<file path="config.mk">
export PLATFORM = asap7
export DESIGN_NAME = vc_wrr_scheduler_flat
export DESIGN_NICKNAME = d
export VERILOG_FILES = /design/src/rtl/vc_wrr_scheduler_if.sv /design/src/rtl/vc_wrr_scheduler.sv /design/src/flat_wrapper.sv
export SDC_FILE = /design/constraint.sdc
export NUM_CORES = 1
export LEC_CHECK = 0
export BUFFER_PORTS_ARGS = -buffer_cell BUFx2_ASAP7_75t_R
export CAP_MARGIN = 20
export CORE_UTILIZATION = 40
export CORNER = TC
export DETAILED_ROUTE_END_ITERATION = 8
export GPL_TIMING_DRIVEN = 1
export PLACE_DENSITY_LB_ADDON = 0.08
export SETUP_SLACK_MARGIN = 40.0
export SLEW_MARGIN = 20
export SYNTH_ARGS = -nofsm -noshare
export SYNTH_HDL_FRONTEND = slang
export SYNTH_SLANG_ARGS = --single-unit
</file>
<file path="constraint.sdc">
# times in ps, capacitances in fF
create_clock -name clk -period 305 [get_ports clk]
set_input_delay 30.5 -clock clk [delete_from_list [all_inputs] [get_ports clk]]
set_output_delay 30.5 -clock clk [all_outputs]
set_load 1 [all_outputs]
</file>
<file path="src/rtl/vc_wrr_scheduler_if.sv">
// Bundle of the VC FIFO heads, the D0/D1 push side, weights and FSM state
// shared between the weighted round-robin scheduler and its surroundings.
interface vc_wrr_scheduler_if #(
    parameter int DATA_WIDTH = 6,
    parameter int CNT_WIDTH  = 4
);
    // VC0 FIFO (first-word-fall-through head)
    logic [DATA_WIDTH-1:0] vc0_data;
    logic                  vc0_empty;
    logic                  vc0_pop;
    // VC1 FIFO (first-word-fall-through head)
    logic [DATA_WIDTH-1:0] vc1_data;
    logic                  vc1_empty;
    logic                  vc1_pop;
    // Per-VC turn lengths
    logic [CNT_WIDTH-1:0]  weight_vc0;
    logic [CNT_WIDTH-1:0]  weight_vc1;
    // Destination FIFOs
    logic                  d0_almost_full;
    logic                  d1_almost_full;
    logic [DATA_WIDTH-1:0] data_out;
    logic                  d0_push;
    logic                  d1_push;
    // Scheduler FSM state
    logic [1:0]            state;

    // Scheduler side: consumes VC heads, produces pops and pushes
    modport master (
        input  vc0_data, vc0_empty, vc1_data, vc1_empty,
        input  weight_vc0, weight_vc1,
        input  d0_almost_full, d1_almost_full,
        output vc0_pop, vc1_pop,
        output data_out, d0_push, d1_push, state
    );

    // Environment side: presents VC heads, receives pops and pushes
    modport slave (
        output vc0_data, vc0_empty, vc1_data, vc1_empty,
        output weight_vc0, weight_vc1,
        output d0_almost_full, d1_almost_full,
        input  vc0_pop, vc1_pop,
        input  data_out, d0_push, d1_push, state
    );
endinterface

</file>
<file path="src/rtl/vc_wrr_scheduler.sv">
// Weighted round-robin scheduler between two VC FIFOs. Pops at most one head
// word per cycle, steers it to D0 or D1 by its destination bit, and skips any
// head whose destination FIFO is almost full.
module vc_wrr_scheduler #(
    parameter int DATA_WIDTH = 6,
    parameter int DEST_BIT   = 4,
    parameter int CNT_WIDTH  = 4
) (
    input  logic                clk,
    input  logic                reset,
    vc_wrr_scheduler_if.master  bus
);
    localparam logic [1:0] ST_IDLE   = 2'b00;
    localparam logic [1:0] ST_SERVE0 = 2'b01;
    localparam logic [1:0] ST_SERVE1 = 2'b10;

    // Turn bookkeeping: owner 0 = VC0, 1 = VC1
    logic                  owner_q, owner_d;
    logic [CNT_WIDTH-1:0]  cnt_q, cnt_d;
    logic [1:0]            state_q, state_d;
    // Output register stage
    logic [DATA_WIDTH-1:0] data_out_q, data_out_d;
    logic                  d0_push_q, d0_push_d;
    logic                  d1_push_q, d1_push_d;

    logic                  e0, e1;
    logic                  e_owner, e_other;
    logic [CNT_WIDTH-1:0]  w0, w1, w_owner, w_other;
    logic                  grant_valid;
    logic                  grant_vc;
    logic [DATA_WIDTH-1:0] popped;
    logic                  pop0, pop1;

    // A head is eligible when present and its own destination can take it
    always_comb begin
        e0 = !bus.vc0_empty &&
             !(bus.vc0_data[DEST_BIT] ? bus.d1_almost_full : bus.d0_almost_full);
        e1 = !bus.vc1_empty &&
             !(bus.vc1_data[DEST_BIT] ? bus.d1_almost_full : bus.d0_almost_full);
        w0 = (bus.weight_vc0 == '0) ? CNT_WIDTH'(1) : bus.weight_vc0;
        w1 = (bus.weight_vc1 == '0) ? CNT_WIDTH'(1) : bus.weight_vc1;
    end

    // Grant selection: continue turn, else switch, else restart own turn
    always_comb begin
        // NOTE: every output gets a default first so no path leaves a latch.
        e_owner     = owner_q ? e1 : e0;
        e_other     = owner_q ? e0 : e1;
        w_owner     = owner_q ? w1 : w0;
        w_other     = owner_q ? w0 : w1;
        grant_valid = 1'b0;
        grant_vc    = owner_q;
        owner_d     = owner_q;
        cnt_d       = cnt_q;
        if (e_owner && cnt_q != '0) begin
            grant_valid = 1'b1;
            cnt_d       = cnt_q - CNT_WIDTH'(1);
        end else if (e_other) begin
            grant_valid = 1'b1;
            grant_vc    = !owner_q;
            owner_d     = !owner_q;
            cnt_d       = w_other - CNT_WIDTH'(1);
        end else if (e_owner) begin
            grant_valid = 1'b1;
            cnt_d       = w_owner - CNT_WIDTH'(1);
        end
    end

    // Pops, next FSM state and next output-stage contents from the grant
    always_comb begin
        // Pops are suppressed during reset so a word is never lost to it
        pop0       = grant_valid && !grant_vc && !reset;
        pop1       = grant_valid &&  grant_vc && !reset;
        popped     = grant_vc ? bus.vc1_data : bus.vc0_data;
        state_d    = ST_IDLE;
        data_out_d = data_out_q;
        d0_push_d  = 1'b0;
        d1_push_d  = 1'b0;
        if (grant_valid) begin
            state_d    = grant_vc ? ST_SERVE1 : ST_SERVE0;
            data_out_d = popped;
            d0_push_d  = !popped[DEST_BIT];
            d1_push_d  =  popped[DEST_BIT];
        end
    end

    // State and output registers; owner resets to VC1 so VC0 wins first
    always_ff @(posedge clk or posedge reset) begin
        if (reset) begin
            owner_q    <= 1'b1;
            cnt_q      <= '0;
            state_q    <= ST_IDLE;
            data_out_q <= '0;
            d0_push_q  <= 1'b0;
            d1_push_q  <= 1'b0;
        end else begin
            // NOTE: non-blocking so every register samples pre-edge values.
            owner_q    <= owner_d;
            cnt_q      <= cnt_d;
            state_q    <= state_d;
            data_out_q <= data_out_d;
            d0_push_q  <= d0_push_d;
            d1_push_q  <= d1_push_d;
        end
    end

    assign bus.vc0_pop  = pop0;
    assign bus.vc1_pop  = pop1;
    assign bus.data_out = data_out_q;
    assign bus.d0_push  = d0_push_q;
    assign bus.d1_push  = d1_push_q;
    assign bus.state    = state_q;
endmodule

</file>
<file path="src/flat_wrapper.sv">
// flat-port wrapper written by rule: the top's interface ports become plain ports
module vc_wrr_scheduler_flat 
#(
    parameter int DATA_WIDTH = 6,
    parameter int DEST_BIT   = 4,
    parameter int CNT_WIDTH  = 4
)
  (clk, reset, bus_vc0_data, bus_vc0_empty, bus_vc1_data, bus_vc1_empty, bus_weight_vc0, bus_weight_vc1, bus_d0_almost_full, bus_d1_almost_full, bus_vc0_pop, bus_vc1_pop, bus_data_out, bus_d0_push, bus_d1_push, bus_state);
  vc_wrr_scheduler_if #(.DATA_WIDTH(DATA_WIDTH), .CNT_WIDTH(CNT_WIDTH)) bus_i ();
  input  logic clk;
  input  logic reset;
  input wire logic [$bits(bus_i.vc0_data)-1:0] bus_vc0_data;
  input wire logic [$bits(bus_i.vc0_empty)-1:0] bus_vc0_empty;
  input wire logic [$bits(bus_i.vc1_data)-1:0] bus_vc1_data;
  input wire logic [$bits(bus_i.vc1_empty)-1:0] bus_vc1_empty;
  input wire logic [$bits(bus_i.weight_vc0)-1:0] bus_weight_vc0;
  input wire logic [$bits(bus_i.weight_vc1)-1:0] bus_weight_vc1;
  input wire logic [$bits(bus_i.d0_almost_full)-1:0] bus_d0_almost_full;
  input wire logic [$bits(bus_i.d1_almost_full)-1:0] bus_d1_almost_full;
  output wire logic [$bits(bus_i.vc0_pop)-1:0] bus_vc0_pop;
  output wire logic [$bits(bus_i.vc1_pop)-1:0] bus_vc1_pop;
  output wire logic [$bits(bus_i.data_out)-1:0] bus_data_out;
  output wire logic [$bits(bus_i.d0_push)-1:0] bus_d0_push;
  output wire logic [$bits(bus_i.d1_push)-1:0] bus_d1_push;
  output wire logic [$bits(bus_i.state)-1:0] bus_state;
  assign bus_i.vc0_data = bus_vc0_data;
  assign bus_i.vc0_empty = bus_vc0_empty;
  assign bus_i.vc1_data = bus_vc1_data;
  assign bus_i.vc1_empty = bus_vc1_empty;
  assign bus_i.weight_vc0 = bus_weight_vc0;
  assign bus_i.weight_vc1 = bus_weight_vc1;
  assign bus_i.d0_almost_full = bus_d0_almost_full;
  assign bus_i.d1_almost_full = bus_d1_almost_full;
  assign bus_vc0_pop = bus_i.vc0_pop;
  assign bus_vc1_pop = bus_i.vc1_pop;
  assign bus_data_out = bus_i.data_out;
  assign bus_d0_push = bus_i.d0_push;
  assign bus_d1_push = bus_i.d1_push;
  assign bus_state = bus_i.state;
  vc_wrr_scheduler #(.DATA_WIDTH(DATA_WIDTH), .DEST_BIT(DEST_BIT), .CNT_WIDTH(CNT_WIDTH)) u_core (.clk(clk), .reset(reset), .bus(bus_i));
endmodule
</file>
==> impl_results.md, run 1 <==
- Count of final setup violators: 1
- Crit path capture: u_core.cnt_q[1]$_DFFE_PP0P_
- Maximum clock frequency: 3230 MHz
- Die Footprint: 70.2 um^2
- Actual slew at the worst max-slew pin: slightly above 90 ps
- HPWL after detailed placement: 280 um
- Headroom to the max-slew limit: 0.716
- Total power per unit cell area: 11,800 nW/um^2
- TNS Setup: -4.85 ps
- Cells along the critical path: AND4x2 -> BUFx3 -> INVx2 -> AO32x1 -> OA211x2 -> AO221x2 -> XNOR2x2 -> AO21x2
- Clock root buffer: BUFx2
- Antenna Violating Nets Remaining: 0
- Pin count of the biggest net entering global routing: 14
- Effective utilization at floorplan: 0.415
- Kind of capture point of the worst setup path: flip-flop
- Vias per inst: 5.54
- Final Worst Setup Slack: -4.85 ps
- Post-route clock period utilization: 1.02
- Count of pins over their slew limit: 0
- Type of the tightest min-delay check: in2async
- Number of buffers between clock root and the deepest sink: 2
- Number of buffers created by CTS: 3
- Kind of critical path: reg2reg
- Highest Signal Layer: M5
- Post-synthesis instance area: about 16 um^2
- Iteration count of the initial detailed-routing pass: 3
- R2R Path End: u_core.cnt_q[1]$_DFFE_PP0P_
- Final routed DRC violation total: 0
- Total core area: 39.2 um^2
- Die height: 8.38 um
- Worst Skew: 3.70 ps
- Total via count after detailed routing: 1,375
- Ant diodes: 0
- First-pass GRT wire length: 556 um
- Total routed wirelength: 332 um
- Worst-Skew Late Latency: 43 ps
- Violated checks: setup timing
- Largest cells by area after synthesis: DFFASRHQNx1, AND2x2, AO21x1, INVx1, AOI211x1
- Number of placed instances with taps included: 233
- Sequential-to-total area share from yosys stat: 0.349
- RSZ-0062 raised after global routing: true
- Library cells used by synthesis: 32
- Setup slack, reg-to-reg: -5 ps
- Cell depth of the worst flop-to-flop path: 8
- Worst flop-to-flop path startpoint: u_core.cnt_q[3]$_DFFE_PP0P_
- Overflow left after global routing: 0
- Overall global routing resource usage: 0.0617
- Net count of the finished layout: about 230
- Average footprint of a synthesized cell: 0.127 um^2
- Number of warning messages in the yosys log: 1
- Area share of the leading cell type in the synthesized netlist: 0.349
- CTS H-tree lvls: 1
- Cell taking the most area after synthesis: DFFASRHQNx1
- Routed length per placed instance: 1.34 um
- Number of ports placed on the die boundary: 38
- Amount of wire on M4 after detailed routing: 35 um
- Required arrival time at the worst endpoint: 333 ps
- Leakage Power: 16.7 nW
- Final Hold Viols: 0
- M2 wire length: 121 um
- Final GP Congestion: slightly above 0.5
- Share of final-layout standard cells stronger than drive strength 1: 0.500
- Result of the run: finished, violations left
- Worst voltage drop across the vdd grid: 0.00341 V
- Buffers on Ports: 37
- Violation count after the first detailed-routing iteration: 14
- Clock-pin slew on the worst setup and hold paths: 26 ps
- Number of standard cells in the final layout excluding fillers: 248
- Launch point of the critical path: u_core.cnt_q[3]$_DFFE_PP0P_
- Vias in the first global route: 1,334
- Number of register bits inferred by synthesis: 15
- Number of core rows: 23
- Setup crit start kind: flip-flop
- Critical Path Slowest Stage Cell: DFFASRHQNx1
- Min Tclk post-route: 310 ps
- CP peak stage delay: 63 ps
- Arrival time reported for the critical path endpoint: about 340 ps
- TritonCTS clock tree: done
- Max-capacitance violation count: 0
- Clock sinks: 15
- Gate count of the mapped netlist: 128
- Critical path fanouts, max: 4
- M3 routed wirelength: 157 um
- Die width: 8.38 um
- Area Overhead vs Synth: 43.7%
[kinds of logic after synthesis]
group                  share of synthesized area
AO/OA/AOI/OAI                              0.307
XOR/XNOR                                 0.00985
buffers and inverters                     0.0922
flip-flops                                 0.349
other                                    0.00269
AND/OR/NAND/NOR                            0.239
[layout by cell type (no fill, tap or decap), drive strengths merged]
| cell type | netlist | layout |
|---|---|---|
| BUF | 5 | 65 |
| INV | 22 | 22 |
| AND2 | 16 | 16 |
| DFFASRHQN | 15 | 15 |
| TIEHI | 1 | 15 |
| AO21 | 15 | 15 |
| AND3 | 7 | 7 |
| NAND2 | 6 | 6 |
| OA21 | 6 | 6 |
| AOI211 | 4 | 4 |
| OR3 | 4 | 4 |
| NOR2 | 4 | 4 |
| OAI21 | 4 | 4 |
| AND4 | 3 | 3 |
| AO221 | 3 | 3 |
| AO211 | 2 | 2 |
| OR2 | 2 | 2 |
| AO32 | 2 | 2 |
| AOI21 | 1 | 1 |
| AO22 | 1 | 1 |
| OA211 | 1 | 1 |
| XNOR2 | 1 | 1 |
| OAI22 | 1 | 1 |
| AO31 | 1 | 1 |
| NOR3 | 1 | 1 |
[critical path: cells and delay by family, from the launching register on]
family	cells	cell delay [ps]
simple gates	1	45
buf+inv	2	30
flops	1	63
compound gates	4	126
xor+xnor	1	31
[through the flow]
| step | power, mW | setup WS [ps] | hold WS [ps] | util | instance area, um^2 |
|---|---|---|---|---|---|
| after detailed placement | 0.223 | 9.45 | 45.9 | 0.554 | 21.8 |
| after floorplan | 0.186 | 6.74 | 37.5 | - | 17.0 |
| final | 0.276 | -4.85 | 11.5 | 0.596 | 23.4 |
| after CTS | 0.269 | -4.53 | 11.5 | 0.584 | 22.9 |
| after global routing | 0.287 | -10.5 | 10.8 | 0.596 | 23.4 |
| after global placement | 0.221 | 14.5 | 45.9 | 0.554 | 21.8 |
[sequential cells by signal, indices dropped and copies added, names as in the netlist]
signal and cells:
u_core.owner_q 1, u_core.bus.d1_push 1, u_core.bus.state 2, u_core.cnt_q 4, u_core.bus.d0_push 1, u_core.bus.data_out 6
[metal layers]
layer,vias up,global-route usage
M7,-,0
M6,0,0
M5,0,0.0195
M4,23,0.0324
M3,78,0.116
M2,707,0.136
M1,567,-
[how the worst min path moves through the flow]
stage / cells after the start / endpoint / start
floorplan: 1 / u_core.bus.d0_push$_DFF_PP0_ / bus_vc0_data[4]
global placement: 2 / u_core.bus.data_out[0]$_DFFE_PP0P_ / reset
detailed placement: 2 / u_core.bus.data_out[0]$_DFFE_PP0P_ / reset
CTS: 3 / u_core.bus.data_out[2]$_DFFE_PP0P_ / reset
global route: 3 / u_core.bus.data_out[0]$_DFFE_PP0P_ / reset
finish: 3 / u_core.bus.data_out[0]$_DFFE_PP0P_ / reset
[what timing repair did]
action / in CTS / in global routing
endpoints found under the hold margin: 4 / 0
pin swaps: 2 / 5
hold buffers: 1 / 0
resized for setup: 6 / 3
gates cloned: 0 / 0
setup endpoints to repair: 10 / 12
setup buffers: 7 / 3
[area by class of cell]
type / instances / area (um^2)
flip-flops and latches: 15 / 5.69
inverters: 22 / 1.05
fillers: 251 / 15.8
tie cells: 15 / 0.656
well taps: 46 / 1.34
repair buffers: 61 / 5.19
clock buffers: 4 / 0.292
multi-input cells: 85 / 9.19
[synthesized netlist by cell type]
master	n
INVx1	20
AND2x2	16
DFFASRHQNx1	15
AO21x1	14
AND3x1	7
NAND2x1	6
OA21x2	6
AOI211x1	4
NOR2x1	4
OAI21x1	4
OR3x1	4
BUFx2	3
AND4x1	2
AO211x2	2
AO221x1	2
AO32x1	2
OR2x2	2
AND4x2	1
AO21x2	1
AO221x2	1
AO22x1	1
AO31x2	1
AOI21x1	1
BUFx4f	1
BUFx6f	1
INVx2	1
INVx4	1
NOR3x1	1
OA211x2	1
OAI22x1	1
TIEHIx1	1
XNOR2x2	1
[report_power, final]
group	internal (mW)	total (mW)	switching [mW]	leakage, nW
Clock	0.0133	0.0309	0.0175	0.273
Combinational	0.0941	0.165	0.0707	13.9
Sequential	0.0724	0.0800	0.00762	2.56
Total	0.180	0.276	0.0958	16.7
No activity file was read; power rests on OpenSTA's default activity.
==> inputs of run 2 (changes only) <==
- CORE_UTILIZATION: 40 -> 45
==> impl_results.md, run 2 (same netlist as run 1, synthesis figures left out) <==
- Total routed wirelength: 353 um
- Internal Pwr Total: 0.174 mW
- Number of core rows: 21
- Iteration count of the initial detailed-routing pass: 4
- Routed length per placed instance: 1.48 um
- Die height: 8.02 um
- Leakage Power: around 16 nW
- Commonest cells after routing, fill and taps aside: BUFx2, INVx1, BUFx3, DFFASRHQNx1, TIEHIx1
- Worst-Skew Late Latency: 43 ps
- Count of pins over their slew limit: 0
- Final-layout fill cell count: 188
- Worst flop-to-flop path startpoint: u_core.cnt_q[0]$_DFFE_PP0P_
- Net count of the finished layout: 224
- Actual slew at the worst max-slew pin: 79.4 ps
- R2R Path End: u_core.cnt_q[1]$_DFFE_PP0P_
- Total via count after detailed routing: 1,397
- Total power per unit cell area: 11,800 nW/um^2
- Switching share of total power: 0.360
- Flip-flop count of the largest register after layout: 6
- Setup crit start kind: flip-flop
- Number of buffers between clock root and the deepest sink: 2
- Type of the tightest min-delay check: in2async
- Maximum clock frequency: 3330 MHz
- Total core area: about 34 um^2
- Die width: 8.02 um
- Kind of capture point of the worst setup path: flip-flop
- Final worst hold slack: a little under 8 ps
- Vias per inst: between 5 and 6
- Crit path capture: u_core.cnt_q[1]$_DFFE_PP0P_
- Kind of critical path: reg2reg
- Sequential standard cell area: 5.69 um^2
- Share of power burned in combinational logic: 0.586
- RSZ-0062 raised after global routing: true
- Post-route clock period utilization: 0.984
- TritonCTS clock tree: done
- Part of the total power dissipated in the clock network: 0.117
- Area Overhead vs Synth: 41.4%
- Setup slack, reg-to-reg: 5 ps
- Clock-pin slew on the worst setup and hold paths: about 27 ps
- Number of ports placed on the die boundary: 38
- Area of combinational cells with multiple inputs: 9.48 um^2
- Final cell utilization of the core: 0.684
- Min Tclk post-route: 300 ps
- Worst voltage drop across the vdd grid: 0.00340 V
- Share of final-layout standard cells stronger than drive strength 1: 0.492
- Antenna Violating Nets Remaining: 0
- Buffers on Ports: 37
- Number of buffers created by CTS: 3
- Amount of wire on M4 after detailed routing: 37 um
- Headroom to the max-slew limit: 0.752
- Violation count after the first detailed-routing iteration: 28
- Overflow left after global routing: 0
- M3 routed wirelength: 171 um
- Commonest non-fill, non-tap cell in the layout: BUFx2
- Cell depth of the worst flop-to-flop path: 7
- Final Hold Viols: 0
- Clock sinks: 15
- CTS H-tree lvls: 1
- Clock root buffer: BUFx2
- Final GP Congestion: 0.547
- Final routed DRC violation total: 0
- Vias in the first global route: between 1k and 1.5k
- Required arrival time at the worst endpoint: 335 ps
- Pin count of the biggest net entering global routing: 12
- M2 wire length: about 130 um
- HPWL after detailed placement: 294 um
- Result of the run: completed
- Switching power of the nets: 0.0977 mW
- Sequential fraction of design power: 0.297
- Overall global routing resource usage: 0.0709
- TNS Setup: 0 ps
- Count of final setup violators: 0
- Launch point of the critical path: u_core.cnt_q[0]$_DFFE_PP0P_
- Die Footprint: 64.2 um^2
- First-pass GRT wire length: between 500 and 600 um
- Final Worst Setup Slack: 4.81 ps
- Effective utilization at floorplan: 0.484
- Arrival time reported for the critical path endpoint: 330 ps
- Critical path fanouts, max: 5
- Dpl ws: 7.64 ps
- Ant diodes: 0
- Max-capacitance violation count: 0
- Worst Skew: 3.35 ps
run 2: cell types whose count changed in the layout (fill, tap and decap cells not counted):
cell,delta
BUFx6f,+1
AND2x4,+4
NAND2x2,+1
NAND2x1,-1
BUFx12f,-1
BUFx3,-5
AND2x2,-4
run 2: cell type report:
cell class                 count  share of cell area
clock buffer                   4              0.0127
inverter                      22              0.0456
multi-input combinational     85               0.412
sequential                    15               0.247
tap                           42              0.0532
tie                           15              0.0285
timing repair buffer          56               0.201
run 2: worst min path at each step:
stage | start | endpoint | slack (ps) | depth (start not counted)
2_1_floorplan | bus_vc0_data[4] | u_core.bus.d0_push$_DFF_PP0_ | 38 | 1
3_3_place_gp | reset | u_core.bus.data_out[0]$_DFFE_PP0P_ | 43 | 2
3_5_place_dp | reset | u_core.bus.data_out[0]$_DFFE_PP0P_ | 44 | 2
4_1_cts | reset | u_core.bus.data_out[0]$_DFFE_PP0P_ | 9 | 3
5_1_grt | reset | u_core.bus.data_out[0]$_DFFE_PP0P_ | 9 | 3
6_report | reset | u_core.bus.data_out[0]$_DFFE_PP0P_ | 8 | 3
run 2: metal layers:
layer,vias up,part of all wire,track usage
M1,557,-,-
M2,722,0.36,0.145
M3,94,0.48,0.145
M4,24,0.10,0.0308
M5,0,0.048,0.0250
M6,0,0,0
M7,-,0,0
run 2: timing repair:
| action | CTS | global route |
|---|---|---|
| endpoints found under the setup margin | 11 | 14 |
| pin swaps | 1 | 4 |
| gates resized for setup | 2 | 12 |
| setup buffers | 3 | 3 |
| hold buffers | 1 | 0 |
| hold endpoints to repair | 4 | 0 |
run 2: critical path: stages, from the launching register on:
cell	delay (ps)
DFFASRHQNx1	65
AND4x2	48
INVx2	13
AO32x1	30
OA211x2	35
AO221x2	43
XNOR2x2	31
AO21x2	20
run 2: power by group through the flow:
stage	combinational [mW]	clock, mW	sequential, mW
after floorplan	0.103	0	0.0823
after global placement	0.139	0	0.0814
after detailed placement	0.140	0	0.0822
after CTS	0.146	0.0317	0.0807
after global routing	0.166	0.0330	0.0816
final	0.159	0.0317	0.0806
run 2: through the flow:
| stage | cell area [um^2] | cells | total power [mW] |
|---|---|---|---|
| 2_1_floorplan | 17.0 | 142 | 0.186 |
| 3_3_place_gp | 21.5 | 228 | 0.220 |
| 3_5_place_dp | 21.5 | 228 | 0.223 |
| 4_1_cts | 22.2 | 236 | 0.259 |
| 5_1_grt | 23.0 | 239 | 0.281 |
| 6_report | 23.0 | 239 | 0.271 |
